--- config.mk ---
export PLATFORM = ihp-sg13g2
export DESIGN_NAME = spi_flash_responder_flat
export DESIGN_NICKNAME = d
export VERILOG_FILES = /design/src/rtl/spi_flash_responder_if.sv /design/src/rtl/spi_flash_responder.sv /design/src/flat_wrapper.sv
export SDC_FILE = /design/constraint.sdc
export NUM_CORES = 1
export LEC_CHECK = 0
export BUFFER_PORTS_ARGS = -buffer_cell sg13g2_buf_2
export CAP_MARGIN = 20
export CORE_MARGIN = 22
export CORE_UTILIZATION = 55
export DETAILED_ROUTE_END_ITERATION = 10
export HOLD_SLACK_MARGIN = 0.06
export PLACE_DENSITY = 0.83
export SYNTH_ARGS = -nofsm -noshare
export SYNTH_HDL_FRONTEND = slang
export SYNTH_SLANG_ARGS = --single-unit
export TNS_END_PERCENT = 50
--- constraint.sdc ---
create_clock -name clk -period 2.6 [get_ports clk]
set_clock_uncertainty 0.1 [all_clocks]
set_input_delay 0.13 -clock clk [delete_from_list [all_inputs] [get_ports clk]]
set_output_delay 0.13 -clock clk [all_outputs]
set_load 0.01 [all_outputs]
--- src/rtl/spi_flash_responder_if.sv ---
// SPI/QSPI flash pin bundle plus the byte-memory read port of the flash responder.
// Latency: none, wires only.
// Backpressure: none; the memory answers exactly 1 clk after mem_rd.
// Ports: sclk/cs_n/qdi from the initiator; qdo/oe back to the pads;
//        mem_addr/mem_rd to the byte memory; mem_data returned from it.
interface spi_flash_responder_if #(
  parameter int AW = 24
);
  logic          sclk;
  logic          cs_n;
  logic [3:0]    qdi;
  logic [3:0]    qdo;
  logic [3:0]    oe;
  logic [AW-1:0] mem_addr;
  logic          mem_rd;
  logic [7:0]    mem_data;

  // slave: the flash responder
  modport slave (
    input  sclk, cs_n, qdi, mem_data,
    output qdo, oe, mem_addr, mem_rd
  );

  // master: the flash initiator together with the backing memory
  modport master (
    output sclk, cs_n, qdi, mem_data,
    input  qdo, oe, mem_addr, mem_rd
  );
endinterface

--- src/rtl/spi_flash_responder.sv ---
// SPI mode-0 flash target (03h/0Bh/6Bh read, 9Fh JEDEC ID, 05h status) served from a byte memory.
// Latency: 2-3 clk input sync, outputs update 1 clk after a detected sclk fall.
// Backpressure: none; the initiator paces everything through sclk, the memory answers in 1 clk.
// Ports: clk, rst_n (async active-low), bus (spi_flash_responder_if.slave).
// Build option: define FLASH_QUAD_EN to support the 6Bh quad output read; otherwise
// 6Bh is ignored, only lane 1 can ever be driven and the nibble datapath is absent.
module spi_flash_responder #(
  parameter int          AW       = 24,
  parameter logic [23:0] JEDEC_ID = 24'hEF4016,
  parameter int          DUMMY    = 8
) (
  input  logic                  clk,
  input  logic                  rst_n,
  spi_flash_responder_if.slave  bus
);

  typedef enum logic [2:0] {
    S_IDLE, S_CMD, S_ADDR, S_DUMMY, S_DATA, S_ID, S_STAT, S_IGNORE
  } state_t;

  localparam logic [7:0] DUMMY_LAST = 8'(DUMMY - 1);

  // synchronizer layout: {sclk, cs_n, qdi[3:0]}
  logic [5:0]    syn_meta_q, syn_meta_d;
  logic [5:0]    syn_q, syn_d;
  logic [1:0]    prev_q, prev_d;        // {sclk, cs_n} one cycle behind syn_q

  state_t        state_q, state_d;
  logic [7:0]    cnt_q, cnt_d;          // shift / dummy / bit-in-byte counter
  logic [7:0]    cmd_q, cmd_d;
  logic [AW-1:0] addr_q, addr_d;        // address of the most recently fetched byte
  logic [7:0]    cur_q, cur_d;          // remaining bits of the byte on the wire
  logic [7:0]    hold_q, hold_d;        // next byte, filled by the fetch/prefetch
  logic          pend_q, pend_d;        // mem_data is valid this cycle
  logic [1:0]    id_idx_q, id_idx_d;
  logic          mem_rd_q, mem_rd_d;
  logic [AW-1:0] mem_addr_q, mem_addr_d;
`ifdef FLASH_QUAD_EN
  logic          quad_q, quad_d;
  logic [3:0]    qdo_q, qdo_d;
  logic [3:0]    oe_q, oe_d;
`else
  logic          qdo_q, qdo_d;          // lane 1 only
  logic          oe_q, oe_d;
`endif

  logic          sclk_s, cs_s, qd0;
  logic          rise, fall, cs_fall;
  logic [7:0]    id_byte;
  logic [7:0]    nb;                    // bits/nibble source for this fall
  logic          unused_qdi_hi;

  assign sclk_s  = syn_q[5];
  assign cs_s    = syn_q[4];
  assign qd0     = syn_q[0];
  assign rise    = sclk_s & ~prev_q[1];
  assign fall    = ~sclk_s & prev_q[1];
  assign cs_fall = ~cs_s & prev_q[0];

  // only lane 0 carries command/address bits; upper lanes are synchronized but unused
  assign unused_qdi_hi = ^syn_q[3:1];

  always_comb begin
    syn_meta_d = {bus.sclk, bus.cs_n, bus.qdi};
    syn_d      = syn_meta_q;
    prev_d     = syn_q[5:4];
    state_d    = state_q;
    cnt_d      = cnt_q;
    cmd_d      = cmd_q;
    addr_d     = addr_q;
    cur_d      = cur_q;
    hold_d     = pend_q ? bus.mem_data : hold_q;
    pend_d     = mem_rd_q;
    id_idx_d   = id_idx_q;
    mem_rd_d   = 1'b0;
    mem_addr_d = mem_addr_q;
    qdo_d      = qdo_q;
    oe_d       = oe_q;
`ifdef FLASH_QUAD_EN
    quad_d     = quad_q;
`endif

    case (id_idx_q)
      2'd0:    id_byte = JEDEC_ID[23:16];
      2'd1:    id_byte = JEDEC_ID[15:8];
      2'd2:    id_byte = JEDEC_ID[7:0];
      default: id_byte = 8'h00;
    endcase

    // At a byte boundary take a fresh byte; hold_d (not hold_q) lets data that
    // lands in this very cycle go straight out.
    nb = cur_q;
    if (cnt_q == 8'd0) begin
      case (state_q)
        S_DATA:  nb = hold_d;
        S_ID:    nb = id_byte;
        default: nb = 8'h00;
      endcase
    end

    if (cs_s) begin
      state_d  = S_IDLE;
      cnt_d    = 8'd0;
      oe_d     = '0;
      qdo_d    = '0;
    end else begin
      case (state_q)
        S_IDLE: begin
          if (cs_fall) begin
            state_d = S_CMD;
            cnt_d   = 8'd0;
          end
        end
        S_CMD: begin
          if (rise) begin
            cmd_d = {cmd_q[6:0], qd0};
            if (cnt_q == 8'd7) begin
              cnt_d    = 8'd0;
              id_idx_d = 2'd0;
`ifdef FLASH_QUAD_EN
              quad_d   = 1'b0;
`endif
              case (cmd_d)
                8'h03, 8'h0B: state_d = S_ADDR;
`ifdef FLASH_QUAD_EN
                8'h6B: begin
                  state_d = S_ADDR;
                  quad_d  = 1'b1;
                end
`endif
                8'h9F:   state_d = S_ID;
                8'h05:   state_d = S_STAT;
                default: state_d = S_IGNORE;
              endcase
            end else begin
              cnt_d = cnt_q + 8'd1;
            end
          end
        end
        S_ADDR: begin
          if (rise) begin
            // shifting through an AW-bit register drops the address bits above AW
            addr_d = {addr_q[AW-2:0], qd0};
            if (cnt_q == 8'd23) begin
              cnt_d      = 8'd0;
              mem_rd_d   = 1'b1;
              mem_addr_d = addr_d;
              if (cmd_q == 8'h03 || DUMMY == 0) state_d = S_DATA;
              else                              state_d = S_DUMMY;
            end else begin
              cnt_d = cnt_q + 8'd1;
            end
          end
        end
        S_DUMMY: begin
          if (rise) begin
            if (cnt_q == DUMMY_LAST) begin
              cnt_d   = 8'd0;
              state_d = S_DATA;
            end else begin
              cnt_d = cnt_q + 8'd1;
            end
          end
        end
        S_DATA, S_ID, S_STAT: begin
          if (fall) begin
            if (cnt_q == 8'd0) begin
              if (state_q == S_DATA) begin
                // prefetch the following byte while this one shifts out
                addr_d     = addr_q + 1'b1;
                mem_rd_d   = 1'b1;
                mem_addr_d = addr_q + 1'b1;
              end
              if (state_q == S_ID && id_idx_q != 2'd3) id_idx_d = id_idx_q + 2'd1;
            end
`ifdef FLASH_QUAD_EN
            if (quad_q) begin
              qdo_d = nb[7:4];
              oe_d  = 4'b1111;
              cur_d = {nb[3:0], 4'h0};
              cnt_d = (cnt_q == 8'd1) ? 8'd0 : cnt_q + 8'd1;
            end else begin
              qdo_d = {2'b00, nb[7], 1'b0};
              oe_d  = 4'b0010;
              cur_d = {nb[6:0], 1'b0};
              cnt_d = (cnt_q == 8'd7) ? 8'd0 : cnt_q + 8'd1;
            end
`else
            qdo_d = nb[7];
            oe_d  = 1'b1;
            cur_d = {nb[6:0], 1'b0};
            cnt_d = (cnt_q == 8'd7) ? 8'd0 : cnt_q + 8'd1;
`endif
          end
        end
        default: ;  // S_IGNORE: stay silent until cs_n rises
      endcase
    end
  end

  always_ff @(posedge clk or negedge rst_n) begin
    if (!rst_n) begin
      syn_meta_q <= 6'b01_0000;
      syn_q      <= 6'b01_0000;
      prev_q     <= 2'b01;
      state_q    <= S_IDLE;
      cnt_q      <= 8'd0;
      cmd_q      <= 8'd0;
      addr_q     <= '0;
      cur_q      <= 8'd0;
      hold_q     <= 8'd0;
      pend_q     <= 1'b0;
      id_idx_q   <= 2'd0;
      mem_rd_q   <= 1'b0;
      mem_addr_q <= '0;
      qdo_q      <= '0;
      oe_q       <= '0;
`ifdef FLASH_QUAD_EN
      quad_q     <= 1'b0;
`endif
    end else begin
      syn_meta_q <= syn_meta_d;
      syn_q      <= syn_d;
      prev_q     <= prev_d;
      state_q    <= state_d;
      cnt_q      <= cnt_d;
      cmd_q      <= cmd_d;
      addr_q     <= addr_d;
      cur_q      <= cur_d;
      hold_q     <= hold_d;
      pend_q     <= pend_d;
      id_idx_q   <= id_idx_d;
      mem_rd_q   <= mem_rd_d;
      mem_addr_q <= mem_addr_d;
      qdo_q      <= qdo_d;
      oe_q       <= oe_d;
`ifdef FLASH_QUAD_EN
      quad_q     <= quad_d;
`endif
    end
  end

  assign bus.mem_rd   = mem_rd_q;
  assign bus.mem_addr = mem_addr_q;
`ifdef FLASH_QUAD_EN
  assign bus.qdo = qdo_q;
  assign bus.oe  = oe_q;
`else
  assign bus.qdo = {2'b00, qdo_q, 1'b0};
  assign bus.oe  = {2'b00, oe_q, 1'b0};
`endif

endmodule

--- src/flat_wrapper.sv ---
// flat-port wrapper written by rule: the top's interface ports become plain ports
module spi_flash_responder_flat 
#(
  parameter int          AW       = 24,
  parameter logic [23:0] JEDEC_ID = 24'hEF4016,
  parameter int          DUMMY    = 8
)
  (clk, rst_n, bus_sclk, bus_cs_n, bus_qdi, bus_mem_data, bus_qdo, bus_oe, bus_mem_addr, bus_mem_rd);
  spi_flash_responder_if #(.AW(AW)) bus_i ();
  input  logic clk;
  input  logic rst_n;
  input wire logic [$bits(bus_i.sclk)-1:0] bus_sclk;
  input wire logic [$bits(bus_i.cs_n)-1:0] bus_cs_n;
  input wire logic [$bits(bus_i.qdi)-1:0] bus_qdi;
  input wire logic [$bits(bus_i.mem_data)-1:0] bus_mem_data;
  output wire logic [$bits(bus_i.qdo)-1:0] bus_qdo;
  output wire logic [$bits(bus_i.oe)-1:0] bus_oe;
  output wire logic [$bits(bus_i.mem_addr)-1:0] bus_mem_addr;
  output wire logic [$bits(bus_i.mem_rd)-1:0] bus_mem_rd;
  assign bus_i.sclk = bus_sclk;
  assign bus_i.cs_n = bus_cs_n;
  assign bus_i.qdi = bus_qdi;
  assign bus_i.mem_data = bus_mem_data;
  assign bus_qdo = bus_i.qdo;
  assign bus_oe = bus_i.oe;
  assign bus_mem_addr = bus_i.mem_addr;
  assign bus_mem_rd = bus_i.mem_rd;
  spi_flash_responder #(.AW(AW), .JEDEC_ID(JEDEC_ID), .DUMMY(DUMMY)) u_core (.clk(clk), .rst_n(rst_n), .bus(bus_i));
endmodule
==> impl_metrics.ini, run 1 <==
[layout]
final_cell_mix = dfrbpq_1 (96), o21ai_1 (60), buf_1 (60)
fill_cells = 915
final_nets = 700
areaGrowthSynthToFinish_pct = 8.737
drive_gt1_frac = 0.08798
multi_input_area_um2 = 4429
antenna_cells = 0
utilization = 0.6067
seqCellArea_um2 = 4703
final_common_cell = dfrbpq_1

[min_path]
min_to = u_core.syn_q[0]
hold_path_class = reg -> reg
worstHoldStart = u_core.syn_d[0]
holdPathStages = 0

[yosys]
ys_seq_area_frac = 0.4758
synth_top_area_share = 0.4758
syn_area_per_cell_um2 = 16.10
synth_largest_area_cell = dfrbpq_1
ys_types = 32
synth_area_leaders = dfrbpq_1 (48%), mux2_1 (8.4%), o21ai_1 (5.5%)
ys_seq_elements = 96
synth_area_um2 = 9885
synth_cells = 614
ys_warn_count = 1

[clock_tree]
clk_pin_slew_ns = 0.04
cts_tree = built
cts_resized = 0
ctsHoldBuffers = 12
clock_sinks = 96
htree_levels = 4
clock_latency_ns = 0.33
clockBufferDepth = 2
cts_buffers = 17
cts_setup_buffers = 0
clockRootBuffer = buf_4

[global_route]
antenna_found_initial = 0
grt_max_degree = 17
track_usage = 0.07570
grt_pass1_vias = 4658
grt.overflow.total = 0
grt_pass1_wl_um = 28140

[worst_setup_path]
crit_chain = nor4_2 > nand3_1 > a221oi_1 > buf_1 > buf_1 > a21oi_1 > o21ai_1
worstPathMaxFanout = 8
cp_slowest_cell = a221oi_1
critPathRequiredTime_ns = 2.69
ff2ff_setup_slack_ns = 0.44
path_class = reg -> reg
cp-start-kind = flop
rr_worst_depth = 7
cp_common_cell = buf_1
arrival_ns = 2.25
max_stage_delay_ns = 0.43
reg2reg_from = u_core.cnt_q[3]
end_kind = flop
rr_endpoint = u_core.addr_q[12]

[detailed_routing]
wirelength_um = 17410
vias_per_cell = 6.850
drt_first_iter_violations = 231
wl_metal4_um = 831
vias = 4672
wl_metal2_um = 8658
ant_nets = 0
wl_metal3_um = 7858
drc = 0
firstDrtPassIters = 5
post_drt_wl_per_cell_um = 25.53

[floorplanning]
core_um2 = 17720
die_w_um = 178.1
tap_cells = 0
die_area_um2 = 31710
initial_utilization = 0.5579
die_h_um = 178.1
boundaryPins = 49
row_count = 35

[timing]
tns_ns = 0
drv_fanout = 1
rsz0062_at_grt = false
slew_headroom = 0.7469
hold_viol_final = 0
period_needed_ns = 2.158
setup-violations-final = 0
slew_viol_final = 0
max_freq_mhz = 463.3
tightestPinTransition_ns = 0.6346
post-route-period-util = 0.8302

[run_status]
status = finished, violations left
violations = max-fanout violations

[pwr]
power_leakage_nw = 494.1
p_per_area_nw_per_um2 = 389.7
vdd_drop_max_uv = 4917

[placed_design]
port_buffers = 39
hpwl_um = 13020
routabilityCongestion = 0.4954

[run]
drv_cap = 0
==> cells by family (layout without fill, tap and decap cells) <==
kind of cell              Yosys count  in the layout  synth area share
and+or+nand+nor                   219            219            0.2069
AOI/OAI and AO/OA                 149            149            0.1523
buffers and inverters             100            163           0.07544
DFF                                96             96            0.4758
muxes                              46             46           0.08444
xor gates and xnor gates            3              3          0.004406
other                               1              6         0.0007343
==> cells in the mapped netlist (all sizes together) <==
cell and n:
a21oi 43, nand3 30, tielo 1, nor4 11
nor2b 4, a21o 23, mux2 46, a221oi 8
nand4 21, buf 65, nor2 27, inv 35
o21ai 60, nor3 17, and4 4, a22oi 15
and3 7, and2 9, xnor2 3, nand3b 4
or2 4, dfrbpq 96, or4 5, nand2b 13
or3 9, nand2 54
==> layout make-up <==
class                      instances  share of cell area
sequential                        96              0.4375
timing repair buffer             111             0.09166
inverter                          35             0.01823
clock buffer                      17             0.03646
multi-input combinational        417              0.4121
tie                                6            0.004051
==> state kept, by name, indices dropped and copies added (netlist names) <==
name                 count
u_core.syn_q             3
u_core.qdo_q             1
u_core.syn_d             3
u_core.addr_q           24
u_core.bus.mem_rd        1
u_core.prev_q            2
u_core.cmd_q             8
u_core.hold_q            8
u_core.oe_q              1
u_core.cur_q             7
u_core.bus.mem_addr     24
u_core.id_idx_q          2
u_core.pend_q            1
u_core.cnt_q             8
u_core.state_q           3
==> per-stage QoR <==
| step | worst slack, ns | hold slack [ns] | instances | power (W) | area (µm²) |
|---|---|---|---|---|---|
| after global routing | 0.2530 | 0.09797 | 682 | 0.004377 | 10750 |
| after CTS | 0.4833 | 0.09406 | 682 | 0.004205 | 10750 |
| after global placement | 0.5439 | 0.08410 | 653 | 0.003337 | 10160 |
| after detailed placement | 0.5004 | 0.08422 | 653 | 0.003374 | 10160 |
| after floorplan | 1.065 | 0.06223 | 619 | 0.003134 | 9921 |
| final | 0.4415 | 0.09438 | 682 | 0.004189 | 10750 |
==> power breakdown <==
group,switching (W),internal [W],total (W)
clock network,0.000345,0.000463,0.000809
registers,0.000128,0.00235,0.00248
logic,0.000530,0.000370,0.000901
total,0.00100,0.00319,0.00419
==> worst max path at each step <==
stage                          startpoint                     end  slack (ns)
after global placement    u_core.cnt_q[3]        u_core.addr_q[7]        0.54
final                     u_core.cnt_q[3]       u_core.addr_q[12]        0.44
after floorplan           u_core.cnt_q[3]  u_core.bus.mem_addr[4]        1.06
after detailed placement  u_core.cnt_q[3]        u_core.addr_q[7]        0.50
after global routing      u_core.cnt_q[3]       u_core.addr_q[12]        0.25
after CTS                 u_core.cnt_q[3]        u_core.addr_q[7]        0.48
==> worst max-delay path: cells and delay by family (launching register included) <==
kind	cells	cell delay, ns
AOI/OAI and AO/OA	3	0.70
buffers and inverters	2	0.48
DFF	1	0.23
and+or+nand+nor	2	0.52
==> layer usage <==
metal,GRT usage,part of all wire,vias to the layer above
Metal1,-,-,2366
Metal2,0.1891,0.50,2131
Metal3,0.1206,0.45,165
Metal4,0.001306,0.048,10
Metal5,0,0.0036,-
No activity file was read; power rests on OpenSTA's default activity.
==> inputs of run 2 (changes only) <==
clock period = 2.1 ns   (was 2.6 ns; I/O delays follow)
==> impl_metrics.ini, run 2 (same netlist as run 1, synthesis figures left out) <==
[worst_setup_path]
critPathRequiredTime_ns = 2.19
cp-start-kind = flop
arrival_ns = 1.91
critPathTopFamily = simple AND/OR/NAND/NOR gates
worstPathMaxFanout = 8
end_kind = flop
crit_chain = nor4_2 > nand3_1 > a221oi_1 > buf_1 > buf_1 > nand3_1 > a221oi_1
path_class = reg -> reg
cp_slowest_cell = a221oi_1
timing.critical_path.buf_inv = 2
max_stage_delay_ns = 0.26

[timing]
drv_fanout = 1
max_freq_mhz = 548.8
setup-violations-final = 0
period_needed_ns = 1.822
tns_ns = 0
slew_viol_final = 0
post-route-period-util = 0.8677
rsz0062_at_grt = false
slew_headroom = 0.8237
fin_ws_ns = 0.2778
hold_viol_final = 0
tightestPinTransition_ns = 0.4420

[run]
drv_cap = 0

[global_route]
grt_max_degree = 17
grt_pass1_wl_um = 29370
track_usage = 0.07923
antenna_found_initial = 0
grt_pass1_vias = 4698
grt.overflow.total = 0

[clock_tree]
clockBufferDepth = 2
clk_pin_slew_ns = 0.04
cts_buffers = 17
cts_setup_buffers = 0
cts_tree = built
clock_sinks = 96
htree_levels = 4
clockRootBuffer = buf_4
clock_latency_ns = 0.34

[pwr]
swShare = 0.2437
vdd_drop_max_uv = 5541
switchingPower_w = 0.001275
p_per_area_nw_per_um2 = 483.8
pwr-share-clk = 0.195
internal_power_w = 0.003956
combPwrFrac = 0.218
power_leakage_nw = 493.3
seqPwrFrac = 0.586

[detailed_routing]
drc = 0
ant_nets = 0
wirelength_um = 18000
firstDrtPassIters = 5
post_drt_wl_per_cell_um = 26.08
vias = 4741
vias_per_cell = 6.871
drt_first_iter_violations = 316

[placed_design]
routabilityCongestion = 0.4988
placed_cell_area_um2 = 10220
hpwl_um = 13220
dp_slack_ns = 0.2922
port_buffers = 39

[floorplanning]
die_area_um2 = 31710
boundaryPins = 49
tap_cells = 0
row_count = 35
initial_utilization = 0.5579
die_w_um = 178.1
core_um2 = 17720
die_h_um = 178.1

[layout]
drive_gt1_frac = 0.09130
final_common_cell = dfrbpq_1
antenna_cells = 0
areaGrowthSynthToFinish_pct = 9.379
stdcell_area_um2 = 10810
final_nets = 708
final_cell_mix = dfrbpq_1 (96), buf_1 (65), o21ai_1 (60)

[run_status]
violations = max-fanout violations
status = finished, violations left

[min_path]
hold_path_class = reg -> reg
[run 2: cell types whose count changed in the layout (fill, tap and decap cells not counted)]
cell,delta
buf_1,+5
buf_2,+3
[run 2: stage by stage]
stage | total power, W | std cells | util | hold WS, ns
3_3_place_gp | 0.004150 | 661 | 0.5771 | 0.08435
3_5_place_dp | 0.004198 | 661 | 0.5771 | 0.08422
5_1_grt | 0.005467 | 690 | 0.6102 | 0.09663
2_1_floorplan | 0.003880 | 619 | - | 0.03723
4_1_cts | 0.005242 | 690 | 0.6102 | 0.09431
6_report | 0.005231 | 690 | 0.6102 | 0.09365
[run 2: power by group through the flow]
stage	clock network, W	logic [W]	registers, W
after floorplan	0	0.000853	0.00303
after global placement	0	0.00107	0.00308
after detailed placement	0	0.00111	0.00309
after CTS	0.00104	0.00114	0.00306
after global routing	0.00110	0.00127	0.00309
final	0.00102	0.00114	0.00307
[run 2: timing repair]
item / 4_1_cts / 5_1_grt
hold buffers: 12 / 0
gates resized for setup: 0 / 0
endpoints found under the hold margin: 19 / 0
[run 2: final cells by class]
| type | count | area, µm² |
|---|---|---|
| fill | 895 | 6906 |
| timing repair buffer | 119 | 1049 |
| tie | 6 | 43.55 |
| clock buffer | 17 | 391.9 |
| inverter | 35 | 196.0 |
| sequential | 96 | 4703 |
| multi-input combinational | 417 | 4429 |
[run 2: final timing paths]
| kind | slack (ns) | depth (start not counted) | to | from |
|---|---|---|---|---|
| max | 0.28 | 7 | u_core.addr_q[2] | u_core.cnt_q[4] |
| min | 0.09 | 0 | u_core.syn_q[4] | u_core.syn_d[4] |
| max reg2reg | 0.28 | 7 | u_core.addr_q[2] | u_core.cnt_q[4] |
| min reg2reg | 0.09 | 0 | u_core.syn_q[4] | u_core.syn_d[4] |
| max in group asynchronous | 0.97 | 5 | u_core.bus.mem_addr[18] | rst_n |
| min in group asynchronous | 0.27 | 2 | u_core.syn_d[4] | rst_n |
[run 2: metal layers]
metal   GRT usage  vias up  wire [µm]
Metal3     0.1263      161       8201
Metal1          -     2383          -
Metal4          0        0        837
Metal2     0.1991     2197       8959
Metal5          0        -          0
==> inputs of run 3 (changes only) <==
--- a/config.mk
+++ b/config.mk
@@ -13,3 +13,3 @@
 export HOLD_SLACK_MARGIN = 0.06
-export PLACE_DENSITY = 0.83
+export PLACE_DENSITY = 0.82
 export SYNTH_ARGS = -nofsm -noshare
==> constraint.sdc (replaced) <==
create_clock -name clk -period 2.1 [get_ports clk]
set_clock_uncertainty 0.1 [all_clocks]
set_input_delay 0.315 -clock clk [delete_from_list [all_inputs] [get_ports clk]]
set_output_delay 0.315 -clock clk [all_outputs]
set_load 0.01 [all_outputs]
==> impl_metrics.ini, run 3 (same netlist as run 1, synthesis figures left out) <==
[clock_tree]
clockBufferDepth = 2
clock_sinks = 96
clk_pin_slew_ns = 0.04
htree_levels = 4
cts_tree = built
clockRootBuffer = buf_4
cts_buffers = 17
clock_latency_ns = 0.34
cts_resized = 0

[floorplanning]
die_area_um2 = 31710
row_count = 35
core_um2 = 17720
die_h_um = 178.1
initial_utilization = 0.5579
tap_cells = 0
die_w_um = 178.1
boundaryPins = 49

[layout]
final_nets = 696
stdcell_area_um2 = 10650
multi_input_area_um2 = 4429
fill_cells = 926
seqCellArea_um2 = 4703
final_common_cell = dfrbpq_1
areaGrowthSynthToFinish_pct = 7.746
final_cell_mix = dfrbpq_1 (96), buf_1 (61), o21ai_1 (60)
drive_gt1_frac = 0.09440
antenna_cells = 0

[detailed_routing]
wirelength_um = 17330
firstDrtPassIters = 4
vias_per_cell = 6.832
drt_first_iter_violations = 253
ant_nets = 0
drc = 0
vias = 4632
post_drt_wl_per_cell_um = 25.56

[worst_setup_path]
critPathRequiredTime_ns = 2.22
end_kind = flop
arrival_ns = 1.94
cp-start-kind = flop
path_class = reg -> reg
worstPathMaxFanout = 8

[pwr]
p_per_area_nw_per_um2 = 488.2
power_leakage_nw = 496.4
vdd_drop_max_uv = 4967

[timing]
slew_viol_final = 0
post-route-period-util = 0.8663
period_needed_ns = 1.819
setup-violations-final = 0
rsz0062_at_grt = false
drv_fanout = 1
tns_ns = 0
max_freq_mhz = 549.7
tightestPinTransition_ns = 0.4602
slew_headroom = 0.8165
hold_viol_final = 0

[placed_design]
placed_cell_area_um2 = 10210
hpwl_um = 13290
routabilityCongestion = 0.5022
port_buffers = 39

[run_status]
status = finished, violations left
violations = max-fanout violations

[global_route]
grt_pass1_wl_um = 27960
grt_max_degree = 17
grt_pass1_vias = 4636
grt.overflow.total = 0
track_usage = 0.07582
antenna_found_initial = 0

[min_path]
hold_path_class = in -> reg

[run]
drv_cap = 0
## run 3: cell count changes in the layout (fill, tap and decap cells not counted), sizes merged
| cell | delta |
|---|---|
| dlygate4sd3 | -9 |
| buf | -3 |
## run 3: power by group
part / switching (W) / internal (W) / total, W
clock network: 0.000441 / 0.000575 / 0.00102
logic: 0.000661 / 0.000460 / 0.00112
registers: 0.000152 / 0.00291 / 0.00306
## run 3: per-layer routing
layer	up-vias	wire length, µm	global-route usage
Metal5	-	10	0
Metal4	2	819	0.001161
Metal3	160	8096	0.1227
Metal2	2116	8401	0.1871
Metal1	2354	-	-
## run 3: what timing repair did
action                                 CTS  global route
setup buffers                            0             0
endpoints found under the hold margin    3             0
hold buffers                             3             0
## run 3: final timing paths
kind                                 start  cells after the start                 to  slack, ns
max reg2reg                u_core.cnt_q[4]                      7  u_core.addr_q[15]       0.28
min reg2reg                u_core.syn_d[5]                      0    u_core.syn_q[5]       0.09
max in group asynchronous            rst_n                      4  u_core.addr_q[10]       1.16
max                        u_core.cnt_q[4]                      7  u_core.addr_q[15]       0.28
min in group asynchronous            rst_n                      1    u_core.syn_q[4]       0.10
min                        bus_mem_data[4]                      2   u_core.hold_q[4]       0.09
## run 3: layout make-up
class	count	share of cell area
clock buffers	17	0.03680
inverters	35	0.01840
multi-input cells	417	0.4158
flip-flops and latches	96	0.4416
tie cells	6	0.004089
repair buffers	107	0.08331
## run 3: worst max-delay path, stage by stage, from the launching register on
cell and delay [ns]:
dfrbpq_1 0.24, nor4_2 0.26, nand3_1 0.18, a221oi_1 0.25, buf_1 0.22, buf_1 0.21
and3_1 0.16, mux2_1 0.09
## run 3: per-stage QoR
stage                     instances  total power (W)    util  hold slack, ns  worst slack, ns
final                           678         0.005199  0.6011         0.08570           0.2808
after global routing            678         0.005426  0.6011         0.06675           0.1266
after CTS                       678         0.005218  0.6011         0.07567           0.2948
after detailed placement        658         0.004193  0.5762         0.08422           0.2972
after global placement          658         0.004145  0.5762         0.08461           0.3182
after floorplan                 619         0.003880       -         0.08358           0.5647
